==> config.mk <==
export PLATFORM = ihp-sg13g2
export DESIGN_NAME = tug_referee_flat
export DESIGN_NICKNAME = d
export VERILOG_FILES = /design/src/rtl/tug_referee_if.sv /design/src/rtl/tug_referee.sv /design/src/flat_wrapper.sv
export SDC_FILE = /design/constraint.sdc
export NUM_CORES = 1
export LEC_CHECK = 0
export ABC_AREA = 1
export ABC_CLOCK_PERIOD_IN_PS = 2000
export BUFFER_PORTS_ARGS = -buffer_cell sg13g2_buf_2
export CORE_UTILIZATION = 50
export CTS_BUF_LIST = sg13g2_buf_16
export CTS_CLUSTER_DIAMETER = 80
export CTS_CLUSTER_SIZE = 4
export DETAILED_ROUTE_END_ITERATION = 16
export PLACE_DENSITY = 0.78
export SYNTH_ARGS = -nofsm -noshare
export SYNTH_HDL_FRONTEND = slang
export SYNTH_SLANG_ARGS = --single-unit
==> constraint.sdc <==
create_clock -name clk -period 2 [get_ports clk]
set_input_delay 0.4 -clock clk [delete_from_list [all_inputs] [get_ports clk]]
set_output_delay 0.4 -clock clk [all_outputs]
set_load 0.02 [all_outputs]
==> src/rtl/tug_referee_if.sv <==
// Button inputs and display outputs of the tug-of-war referee, bundled as one port.
// The master side owns the synchronized buttons; the slave side is the referee.
interface tug_referee_if #(
  parameter int NUM_LED = 9
) ();
  logic               sy_left;
  logic               sy_right;
  logic               sy_clear;
  logic [NUM_LED-1:0] led;
  logic               win_l;
  logic               win_r;
  logic               playing;
  logic [2:0]         state;

  modport master (
    output sy_left, sy_right, sy_clear,
    input  led, win_l, win_r, playing, state
  );

  modport slave (
    input  sy_left, sy_right, sy_clear,
    output led, win_l, win_r, playing, state
  );
endinterface

==> src/rtl/tug_referee.sv <==
// Tug-of-war game controller: rising-edge detection on the synchronized buttons,
// IDLE/ARM/PLAY/WIN sequencing, rope position with post-move lockout, and
// registered one-hot LED bar plus winner flags.
module tug_referee #(
  parameter int NUM_LED  = 9,
  parameter int ARM_CYC  = 16,
  parameter int LOCK_CYC = 4,
  parameter int CNT_W    = 16
) (
  input  logic          clk,
  input  logic          rst,
  tug_referee_if.slave  bus
);

  localparam int POS_W  = (NUM_LED > 1) ? $clog2(NUM_LED) : 1;
  localparam int CENTER = (NUM_LED - 1) / 2;

  localparam logic [2:0] S_IDLE  = 3'd0;
  localparam logic [2:0] S_ARM   = 3'd1;
  localparam logic [2:0] S_PLAY  = 3'd2;
  localparam logic [2:0] S_WIN_L = 3'd3;
  localparam logic [2:0] S_WIN_R = 3'd4;

  localparam logic [POS_W-1:0] POS_CENTER = POS_W'(CENTER);
  localparam logic [POS_W-1:0] POS_ONE    = POS_W'(1);
  localparam logic [POS_W-1:0] POS_PRELST = POS_W'(NUM_LED - 2);
  localparam logic [CNT_W-1:0] ARM_LOAD   = CNT_W'(ARM_CYC - 1);
  localparam logic [CNT_W-1:0] LOCK_LOAD  = CNT_W'(LOCK_CYC);
  localparam logic [CNT_W-1:0] CNT_ONE    = CNT_W'(1);

  // One-hot LED pattern for a rope position, bit 0 = left end.
  function automatic logic [NUM_LED-1:0] pos_to_led(input logic [POS_W-1:0] p);
    pos_to_led = {{(NUM_LED-1){1'b0}}, 1'b1} << p;
  endfunction

  logic [2:0]         state_q, state_n;
  logic [POS_W-1:0]   pos_q, pos_n;
  logic [CNT_W-1:0]   arm_q, arm_n;
  logic [CNT_W-1:0]   lock_q, lock_n;
  logic               prev_l, prev_r, prev_c;
  logic [NUM_LED-1:0] led_q;
  logic               win_l_q, win_r_q, playing_q;
  logic               ev_l, ev_r, ev_c;

  assign ev_l = bus.sy_left  & ~prev_l;
  assign ev_r = bus.sy_right & ~prev_r;
  assign ev_c = bus.sy_clear & ~prev_c;

  // Next-state, rope position and counter decisions; clear always wins.
  always_comb begin
    state_n = state_q;
    pos_n   = pos_q;
    arm_n   = arm_q;
    lock_n  = lock_q;
    case (state_q)
      S_IDLE: begin
        if (ev_c) begin
          state_n = S_ARM;
          arm_n   = ARM_LOAD;
          lock_n  = '0;
        end
      end
      S_ARM: begin
        if (ev_c) begin
          state_n = S_IDLE;
          pos_n   = POS_CENTER;
          arm_n   = '0;
        end else if (ev_l && ev_r) begin
          state_n = S_IDLE;
          arm_n   = '0;
        end else if (ev_l) begin
          state_n = S_WIN_R;
          arm_n   = '0;
        end else if (ev_r) begin
          state_n = S_WIN_L;
          arm_n   = '0;
        end else if (arm_q == '0) begin
          state_n = S_PLAY;
        end else begin
          arm_n = arm_q - CNT_ONE;
        end
      end
      S_PLAY: begin
        if (ev_c) begin
          state_n = S_IDLE;
          pos_n   = POS_CENTER;
          lock_n  = '0;
        end else if (lock_q != '0) begin
          lock_n = lock_q - CNT_ONE;
        end else if (ev_l && !ev_r && pos_q != '0) begin
          pos_n  = pos_q - POS_ONE;
          lock_n = LOCK_LOAD;
          if (pos_q == POS_ONE) state_n = S_WIN_L;
        end else if (ev_r && !ev_l && pos_q != POS_W'(NUM_LED - 1)) begin
          pos_n  = pos_q + POS_ONE;
          lock_n = LOCK_LOAD;
          if (pos_q == POS_PRELST) state_n = S_WIN_R;
        end
      end
      S_WIN_L, S_WIN_R: begin
        if (ev_c) begin
          state_n = S_IDLE;
          pos_n   = POS_CENTER;
          lock_n  = '0;
        end
      end
      default: begin
        state_n = S_IDLE;
        pos_n   = POS_CENTER;
        arm_n   = '0;
        lock_n  = '0;
      end
    endcase
  end

  // Game state, edge history and registered display outputs.
  always_ff @(posedge clk or posedge rst) begin
    if (rst) begin
      state_q   <= S_IDLE;
      pos_q     <= POS_CENTER;
      arm_q     <= '0;
      lock_q    <= '0;
      prev_l    <= 1'b0;
      prev_r    <= 1'b0;
      prev_c    <= 1'b0;
      led_q     <= pos_to_led(POS_CENTER);
      win_l_q   <= 1'b0;
      win_r_q   <= 1'b0;
      playing_q <= 1'b0;
    end else begin
      state_q   <= state_n;
      pos_q     <= pos_n;
      arm_q     <= arm_n;
      lock_q    <= lock_n;
      prev_l    <= bus.sy_left;
      prev_r    <= bus.sy_right;
      prev_c    <= bus.sy_clear;
      led_q     <= pos_to_led(pos_n);
      win_l_q   <= (state_n == S_WIN_L);
      win_r_q   <= (state_n == S_WIN_R);
      playing_q <= (state_n == S_PLAY);
    end
  end

  assign bus.led     = led_q;
  assign bus.win_l   = win_l_q;
  assign bus.win_r   = win_r_q;
  assign bus.playing = playing_q;
  assign bus.state   = state_q;

endmodule

==> src/flat_wrapper.sv <==
// flat-port wrapper written by rule: the top's interface ports become plain ports
module tug_referee_flat 
#(
  parameter int NUM_LED  = 9,
  parameter int ARM_CYC  = 16,
  parameter int LOCK_CYC = 4,
  parameter int CNT_W    = 16
)
  (clk, rst, bus_sy_left, bus_sy_right, bus_sy_clear, bus_led, bus_win_l, bus_win_r, bus_playing, bus_state);
  tug_referee_if #(.NUM_LED(NUM_LED)) bus_i ();
  input  logic clk;
  input  logic rst;
  input wire logic [$bits(bus_i.sy_left)-1:0] bus_sy_left;
  input wire logic [$bits(bus_i.sy_right)-1:0] bus_sy_right;
  input wire logic [$bits(bus_i.sy_clear)-1:0] bus_sy_clear;
  output wire logic [$bits(bus_i.led)-1:0] bus_led;
  output wire logic [$bits(bus_i.win_l)-1:0] bus_win_l;
  output wire logic [$bits(bus_i.win_r)-1:0] bus_win_r;
  output wire logic [$bits(bus_i.playing)-1:0] bus_playing;
  output wire logic [$bits(bus_i.state)-1:0] bus_state;
  assign bus_i.sy_left = bus_sy_left;
  assign bus_i.sy_right = bus_sy_right;
  assign bus_i.sy_clear = bus_sy_clear;
  assign bus_led = bus_i.led;
  assign bus_win_l = bus_i.win_l;
  assign bus_win_r = bus_i.win_r;
  assign bus_playing = bus_i.playing;
  assign bus_state = bus_i.state;
  tug_referee #(.NUM_LED(NUM_LED), .ARM_CYC(ARM_CYC), .LOCK_CYC(LOCK_CYC), .CNT_W(CNT_W)) u_core (.clk(clk), .rst(rst), .bus(bus_i));
endmodule
* Word level (Yosys, flattened, before mapping)
Cells that the tools add are included.
** Storage, ports and cells
- Register bits after elaboration :: 54
- Bits in latches :: 0
- Memory bits (writable) :: 0
- Memory bits (read-only) :: 0
- Bits of input ports :: 5
- Output and inout bits :: 15
- Logic and storage cells :: 88
- Memories :: 0
** Cells by class
- $add $sub $neg :: 4
- Multipliers :: 0
- Divide/modulo/power cells :: 0
- $lt $le $gt $ge :: 0
- Equal/unequal tests :: 14
- Shift-type cells :: 1
- Multiplexer cells :: 33
- Bitwise gates (word level) :: 8
- Reduce and logical (&&, ||, !) cells :: 17
** Operators with widths (number)
- $mux W16 :: 11
- $pmux W16 S3 :: 2
- $mux W3 :: 13
- $sub A16 B1 Y16 const B :: 2
- $mux W4 :: 5
- $logic_not A16 Y1 :: 1
- $reduce_bool A16 Y1 :: 1
- $eq A3 B2 Y1 const B :: 4
- $pmux W3 S4 :: 1
- $pmux W4 S3 :: 1
- $reduce_or A3 Y1 :: 3
- $shl A1 B4 Y9 const A :: 1
- $eq A3 B3 Y1 const B :: 2
- $ne A6 B2 Y1 const B :: 1
- $reduce_and A3 Y1 :: 2
- $logic_and A1 B1 Y1 :: 5
- $ne A5 B1 Y1 const B :: 1
- $not A1 Y1 :: 5
- $add A4 B1 Y4 const B :: 1
- $eq A4 B1 Y1 const B :: 1
- $eq A4 B3 Y1 const B :: 1
- $ne A2 B1 Y1 const B :: 2
- $ne A4 B4 Y1 const B :: 1
- $reduce_bool A4 Y1 :: 1
- 6 further kinds :: 9

* Logic depth before layout (Yosys ltp)
Gate-level depths: netlist of run 1.
- Word-level depth :: 11
- Depth in mapped cells :: 17
- Depth with buffers taken out :: 17

* Least setup slack after synthesis of run 1
Ideal clock, no wire load.
- Path type :: reg2reg
- Start point :: reg u_core.arm_q[0]
- End point :: reg u_core.arm_q[0]
- Setup time :: 122 ps
- Data arrival time :: 1777 ps
- Required time :: 1878 ps
- Slack :: 101 ps
- Stages on the path, launching flop included :: 17
- Path buffers :: 2
- Clock period less this slack :: 1899 ps
- Cells stage by stage :: dfrbpq_1 > nor3_2 > nand2b_1 > nor2_2 > nand2b_2 > nor2_2 > nand2_1 > nor2_2 > nand2b_2 > nor2_2 > nand2_1 > nor3_2 > nand3_1 > o21ai_1 > buf_4 > buf_4 > o21ai_1
** Between the ends
- Word-level cells in the longest chain between the ends :: 7
- Elaborated cells on any way between the ends :: 10
- Those cells by class :: add/sub: 1; eq/ne: 1; mux: 6; reduce/logical: 2
** RTL lines
- start: declaration :: line tug_referee.sv:38 : logic [CNT_W-1:0] arm_q, arm_n;
- start signal: assignment :: line tug_referee.sv:133 : arm_q <= arm_n;
- $sub A16 B1 Y16 :: line tug_referee.sv:80 : arm_n = arm_q - CNT_ONE;
- $mux W16 :: line tug_referee.sv:77 : end else if (arm_q == '0) begin
- $mux W16 :: line tug_referee.sv:74 : end else if (ev_r) begin
- $mux W16 :: line tug_referee.sv:71 : end else if (ev_l) begin
- $mux W16 :: line tug_referee.sv:68 : end else if (ev_l && ev_r) begin
- $mux W16 :: line tug_referee.sv:64 : if (ev_c) begin
- $pmux W16 S3 :: line tug_referee.sv:55 : case (state_q)
Parallel ways exist; a longest one is shown, timed or not. The select of a mux whose other input is x is not followed.
A chain may end at the register's enable or synchronous reset.

* Final worst setup path of run 1
- Start point :: reg u_core.arm_q[0]
- End point :: reg u_core.arm_q[2]
Same word-level chain as after synthesis.

==> results of run 1 <==
-- repair_timing --
item,CTS,global route
gates cloned,0,0
setup endpoints to repair,9,30
pin swaps,0,14
gates resized for setup,3,18
setup buffers,0,23
hold buffers,0,0
-- where the power goes --
| part | internal (mW) | switching [mW] |
|---|---|---|
| Clock | 0.658 | 0.306 |
| Combinational | 0.806 | 1.20 |
| Sequential | 1.78 | 0.123 |
-- final timing paths --
kind / to / slack (ps) / start / cells past startpoint
min reg2reg: u_core.arm_q[15] / 280 / u_core.arm_q[15] / 2
max reg2reg: u_core.arm_q[2] / 10 / u_core.arm_q[0] / 17
max: u_core.arm_q[2] / 10 / u_core.arm_q[0] / 17
min in group asynchronous: u_core.arm_q[7] / 610 / rst / 2
min: u_core.arm_q[15] / 280 / u_core.arm_q[15] / 2
max in group asynchronous: u_core.bus.state[0] / 940 / rst / 4
-- per-stage QoR --
| stage | utilization, % | setup slack [ps] | TNS (ps) |
|---|---|---|---|
| after floorplan | - | 101 | 0 |
| after global placement | 56.0 | 133 | 0 |
| after detailed placement | 56.0 | -33.0 | -78.4 |
| after CTS | 60.4 | 41.9 | 0 |
| after global routing | 62.6 | -161 | -2010 |
| final | 62.6 | 11.1 | 0 |
-- kinds of logic after synthesis --
group,share of synthesized area (%)
flip-flops,49.2
AND/OR/NAND/NOR,27.2
buffers and inverters,7.23
AO/OA/AOI/OAI,14.4
XOR/XNOR,1.93
-- synthesized netlist by cell type --
cell type / number / share of area (%)
a21oi_2: 1 / 0.28
nand4_1: 1 / 0.21
nand2b_2: 2 / 0.55
buf_1: 1 / 0.14
a21oi_1: 20 / 3.4
buf_8: 2 / 0.89
nand2b_1: 7 / 1.2
and2_1: 5 / 0.86
a21o_1: 7 / 1.7
inv_2: 1 / 0.14
buf_2: 1 / 0.17
a22oi_1: 2 / 0.41
nor3_2: 5 / 1.5
nand2_2: 9 / 1.9
nand3_1: 17 / 2.9
and3_1: 1 / 0.24
xor2_1: 2 / 0.55
dfrbpq_1: 53 / 49
inv_1: 49 / 5.1
nor3_1: 4 / 0.69
nor2b_2: 1 / 0.24
o21ai_1: 50 / 8.6
buf_4: 3 / 0.83
nor2b_1: 6 / 1.0
xnor2_1: 5 / 1.4
nor2_2: 8 / 1.7
nand2_1: 60 / 8.3
nor2_1: 43 / 5.9
-- layout make-up --
type                       instances  area [um^2]
sequential                        53         2600
clock inverter                     3         16.3
fill                             502         3750
multi-input combinational        256         2340
clock buffer                       9          408
timing repair buffer              75          660
inverter                          50          274
-- metal layers --
layer   up-vias  routed length, um  part of all wire [%]
Metal1     1380                  -                     -
Metal2     1148               4860                    54
Metal3      103               3560                    39
Metal4        0                591                   6.6
Metal5        -                  0                     0
-- worst register-to-register path, stage by stage (launching register included) --
cell and delay [ps]:
dfrbpq_2 210, nor3_2 110, nand2b_1 100, nor2_2 90, nand2b_2 60, nor2_2 90, nand2_2 90, nor2_2 100
nand2b_2 80, nor2_2 100, nand2_2 80, nor3_2 120, nand3_1 130, o21ai_1 150, buf_4 160, buf_8 90
nand2_1 50, o21ai_1 40
-- placed cells by master (no fill, tap or decap), types with 2 or more instances in the layout --
| cell | n |
|---|---|
| nor2_2 | 9 |
| nand2b_1 | 7 |
| inv_1 | 52 |
| and2_1 | 5 |
| dfrbpq_2 | 2 |
| nand2b_2 | 2 |
| a22oi_1 | 2 |
| dfrbpq_1 | 51 |
| nor2_1 | 42 |
| buf_16 | 9 |
| nor3_2 | 5 |
| buf_2 | 25 |
| nor3_1 | 4 |
| nor2b_1 | 6 |
| buf_4 | 3 |
| xor2_1 | 2 |
| xnor2_1 | 5 |
| a21o_1 | 7 |
| a21oi_1 | 20 |
| nand2_1 | 50 |
| nand2_2 | 19 |
| buf_8 | 3 |
| nand3_1 | 17 |
| buf_1 | 44 |
| o21ai_1 | 50 |
-- registers in the layout, indices dropped and copies added, names as in the netlist --
register,count
u_core.bus.led,9
u_core.prev_l,1
u_core.pos_q,4
u_core.lock_q,16
u_core.bus.win_l,1
u_core.prev_r,1
u_core.arm_q,16
u_core.prev_c,1
u_core.bus.state,3
u_core.bus.playing,1
==> flow_summary_export.csv, run 1 <==
group,metric,value,unit
floorplan,row_count,26,
sta,whs,283,ps
sta,drv_fanout,0,
setup_path,slowest_stage,"dfrbpq_2",
min_path,hp-class,"register to register",
final_layout,final_area,6290,um^2
power_and_ir_drop,cellPowerDensity,775,nW/um^2
floorplan,dieArea,19000,um^2
cts,clock_path_buffers,2,
sta,fin_crit_sh,99.4,%
cts,htree_num_levels,3,
final_layout,drive_above_1_share,17.9,%
cts,cts_root_buffer,"buf_16",
final_layout,instances_no_fill,446,
cts,clkSlewWorstSetupHoldPaths,20,ps
global_routing,grt_pass1_vias,2443,
sta,drv_slew,0,
final_layout,areaGrowthSynthToFinish,19.4,%
place,dp_cells,413,
global_routing,grt-ovfl-total,0,
setup_path,cpLargestDelayFamily,"simple AND/OR/NAND/NOR gates",
sta,fin_crit,1990,ps
setup_path,endpoint_kind,"register",
floorplan,die_w,138,um
synthesis,post_synth_inst_count,366,
synthesis,synth-seq-area-share,49.2,%
drt,dr.pass1.iters,4,
synthesis,syn-cell-area,5270,um^2
sta,hold_viol_final,0,
synthesis,synth_nets,371,
power_and_ir_drop,static-leakage-power,277,nW
drt,drc,0,
final_layout,diodes,0,
place,io_buffer_count,19,
synthesis,yosys.cell_types.count,28,
drt,via_count,2631,
setup_path,worst_ep_required_time,2030,ps
sta,fmax,503,MHz
sta,clock_skew,6.28,ps
global_routing,antenna_found_initial,0,
global_routing,grt.total_usage,6.37,%
sta,max_slew_margin,88.6,%
floorplan,start_util,52.5,%
place,place_area,5630,um^2
power_and_ir_drop,finalPower,4.88,mW
global_routing,metal4_usage,0.171,%
setup_path,cp_num_buf_inv,2,
synthesis,avgSynthCellArea,14.4,um^2
global_routing,grt-busiest-layer,"Metal2",
floorplan,tap_cells,0,
global_routing,use_metal3,9.58,%
power_and_ir_drop,vdd_drop_max,8.55,mV
sta,rsz0062_at_grt,"true",
drt,post_drt_wl_per_cell,20.2,um
global_routing,use_metal2,16.7,%
floorplan,die_h,138,um
floorplan,coreArea,10000,um^2
setup_path,crit_type,"register to register",
final_layout,nNetsFinal,450,
synthesis,yosys_register_bits,53,
floorplan,pin_count,20,
cts,cts_sinks,53,
drt,postRouteAntennaNets,0,
run,cap_violations,0,
global_routing,grt_max_degree,9,
setup_path,cp.arrival,2020,ps
synthesis,ys_warn_count,1,
setup_path,max_stage_delay,210,ps
setup_path,cp-start-kind,"register",
setup_path,path_max_fanout,8,
sta,setup_viol_count_final,0,
cts,clk_latency,170,ps
cts,numCtsBuffers,9,
place,routabilityCongestion,0.467,
drt,wirelength,9010,um
cts,tritoncts,"done",
setup_path,worstPathCellList,"nor3_2, nand2b_1, nor2_2, nand2b_2, nor2_2, nand2_2, nor2_2, nand2b_2, nor2_2, nand2_2, nor3_2, nand3_1, o21ai_1, buf_4, buf_8, nand2_1, o21ai_1",
global_routing,grt_first_pass_wirelength,14100,um
drt,drtIter0Drc,174,
sta,worst_slew_pin_slew,287,ps
setup_path,crit_path_frequent_cell,"nor2_2",
status,status,"finished, final reports clean",
place,hpwlAfterDp,6400,um
drt,vias_per_cell,5.90,
Power figures use the tool's default switching activity.
==> run 2, diff against run 1 <==
--- a/config.mk
+++ b/config.mk
@@ -7,13 +7,13 @@
 export LEC_CHECK = 0
 export ABC_AREA = 1
 export ABC_CLOCK_PERIOD_IN_PS = 2000
-export BUFFER_PORTS_ARGS = -buffer_cell sg13g2_buf_2
 export CORE_UTILIZATION = 50
 export CTS_BUF_LIST = sg13g2_buf_16
 export CTS_CLUSTER_DIAMETER = 80
 export CTS_CLUSTER_SIZE = 4
 export DETAILED_ROUTE_END_ITERATION = 16
-export PLACE_DENSITY = 0.78
+export DONT_BUFFER_PORTS = 1
+export PLACE_DENSITY = 0.75
 export SYNTH_ARGS = -nofsm -noshare
 export SYNTH_HDL_FRONTEND = slang
 export SYNTH_SLANG_ARGS = --single-unit
==> run 2 against run 1 <==
  * The flow now finishes with violations (negative setup slack)
  * Final area fell by 0.37%
  * Register-to-register slack got worse by 120 ps
  * Via count rose by 0.27%
  * Flip-flop and latch count did not move
  * Clock power fell by 0.4%
  * Non-clock buffer count rose by 5
  * Sequential share of layout area rose by 0.24 points
  * Global-route usage fell by 0.079 points
  * First-iteration DRC count rose by 9.2%
  * Die area did not move
  * Fmax fell by 5.5%
  * Critical endpoint is now u_core.arm_q[9]
  * Highest routed layer unchanged
==> flow_summary_export.csv, run 2 (same netlist as run 1, synthesis figures left out) <==
group,metric,value,unit
setup_path,path_max_fanout,3,
cts,clkSlewWorstSetupHoldPaths,20,ps
setup_path,slowest_stage,"dfrbpq_2",
final_layout,diodes,0,
setup_path,cpLargestDelayFamily,"simple AND/OR/NAND/NOR gates",
cts,numCtsBuffers,9,
cts,tritoncts,"done",
cts,clock_path_buffers,2,
power_and_ir_drop,net-switching-power,1.68,mW
final_layout,final_util,62.4,%
drt,wirelength,9340,um
setup_path,endpoint_kind,"register",
floorplan,dieArea,19000,um^2
global_routing,grt_pass1_vias,2362,
sta,hold_viol_final,0,
cts,cts_root_buffer,"buf_16",
final_layout,drive_above_1_share,12.2,%
floorplan,tap_cells,0,
drt,post_drt_wl_per_cell,20.7,um
power_and_ir_drop,cellPowerDensity,796,nW/um^2
final_layout,nFillCells,521,
place,io_buffer_count,0,
setup_path,worst_ep_required_time,2030,ps
run,cap_violations,0,
global_routing,grt_max_degree,9,
global_routing,antenna_found_initial,0,
floorplan,die_w,138,um
global_routing,grt_first_pass_wirelength,14000,um
sta,fmax,475,MHz
setup_path,cp-start-kind,"register",
final_layout,final_cell_mix,"buf_1, nand2_1, inv_1",
min_path,hp-class,"input port to register",
sta,setup_tns,-105,ps
power_and_ir_drop,comb_power_share,41.9,%
setup_path,worstPathCellList,"nor3_2, nand2b_1, nor2_2, nand2b_2, nor2_2, nand2_2, nor2_2, nand2b_2, buf_1, buf_1, buf_1, buf_1, buf_1, buf_1, buf_1, buf_1, buf_1, buf_1, buf_1, a21o_1, o21ai_1",
final_layout,areaGrowthSynthToFinish,18.9,%
sta,setup_viol_count_final,1,
power_and_ir_drop,clkPwrFrac,19.2,%
place,dp_cells,394,
drt,via_count,2638,
power_and_ir_drop,vdd_drop_max,14.1,mV
cts,htree_num_levels,3,
cts,cts_sinks,53,
power_and_ir_drop,switching_share,33.6,%
place,place_area,5480,um^2
cts,clk_latency,160,ps
floorplan,pin_count,20,
drt,drtIter0Drc,190,
setup_path,crit_path_frequent_cell,"buf_1",
sta,rsz0062_at_grt,"true",
sta,drv_slew,0,
power_and_ir_drop,internal_power,3.32,mW
sta,fin_crit,2110,ps
global_routing,grt.total_usage,6.29,%
drt,drc,0,
power_and_ir_drop,seq_power_share,38.8,%
final_layout,instances_no_fill,451,
power_and_ir_drop,static-leakage-power,272,nW
place,hpwlAfterDp,6360,um
floorplan,die_h,138,um
status,status,"complete, but fails checks",
floorplan,row_count,26,
power_and_ir_drop,finalPower,4.99,mW
drt,postRouteAntennaNets,0,
setup_path,cp.arrival,2140,ps
sta,clock_skew,2.53,ps
status,violations,"negative setup slack",
setup_path,cp_num_buf_inv,11,
drt,dr.pass1.iters,4,
sta,worst_slew_pin_slew,272,ps
setup_path,crit_type,"register to register",
place,routabilityCongestion,0.470,
drt,vias_per_cell,5.85,
final_layout,nNetsFinal,455,
sta,worst_slack,-105,ps
sta,max_slew_margin,89.2,%
sta,fin_crit_sh,105,%
floorplan,start_util,52.5,%
final_layout,final_common_cell,"buf_1",
setup_path,max_stage_delay,190,ps
global_routing,grt-ovfl-total,0,
sta,drv_fanout,0,
floorplan,coreArea,10000,um^2
final_layout,final_area,6270,um^2
## run 2: power by group through the flow
stage                     registers [mW]  logic (mW)  clock network [mW]
after floorplan                     1.91        1.17                   0
after global placement              1.94        1.70                   0
after detailed placement            1.95        1.74                   0
after CTS                           1.94        1.77               0.971
after global routing                1.96        2.31                1.01
final                               1.94        2.09               0.960
## run 2: path summary, 6_finish.rpt
path | cells after the start | slack [ps] | from | to
max in group asynchronous | 3 | 1060 | rst | u_core.bus.state[1]
min in group asynchronous | 2 | 600 | rst | u_core.pos_q[0]
min | 0 | 270 | bus_sy_clear | u_core.prev_c
min reg2reg | 2 | 270 | u_core.arm_q[15] | u_core.arm_q[15]
max | 21 | -110 | u_core.arm_q[2] | u_core.arm_q[9]
max reg2reg | 21 | -110 | u_core.arm_q[2] | u_core.arm_q[9]
## run 2: layout make-up
| cell class | count | area (um^2) | area share (%) |
|---|---|---|---|
| flip-flops and latches | 53 | 2610 | 41.6 |
| multi-input cells | 256 | 2320 | 37.0 |
| repair buffers | 80 | 650 | 10.4 |
| clock buffers | 9 | 408 | 6.51 |
| inverters | 50 | 274 | 4.37 |
| clock inverters | 3 | 16.3 | 0.260 |
## run 2: timing repair
action                                  in CTS  in global routing
endpoints found under the setup margin       7                 31
gates cloned                                 0                  0
gates resized for setup                      0                 13
hold buffers                                 0                  0
setup buffers                                1                 46
pin swaps                                    0                 16
## run 2: through the flow
step	setup slack, ps	hold slack [ps]
after floorplan	101	249
after global placement	135	264
after detailed placement	0.565	267
after CTS	3.73	256
after global routing	-225	249
final	-105	266
## run 2: metal layers
| layer | global-route usage [%] | vias up | wire [um] | share of wire [%] |
|---|---|---|---|---|
| Metal5 | 0 | - | 0 | 0 |
| Metal4 | 0 | 0 | 493 | 5.3 |
| Metal3 | 9.12 | 82 | 3710 | 40 |
| Metal2 | 17.1 | 1174 | 5140 | 55 |
| Metal1 | - | 1382 | - | - |
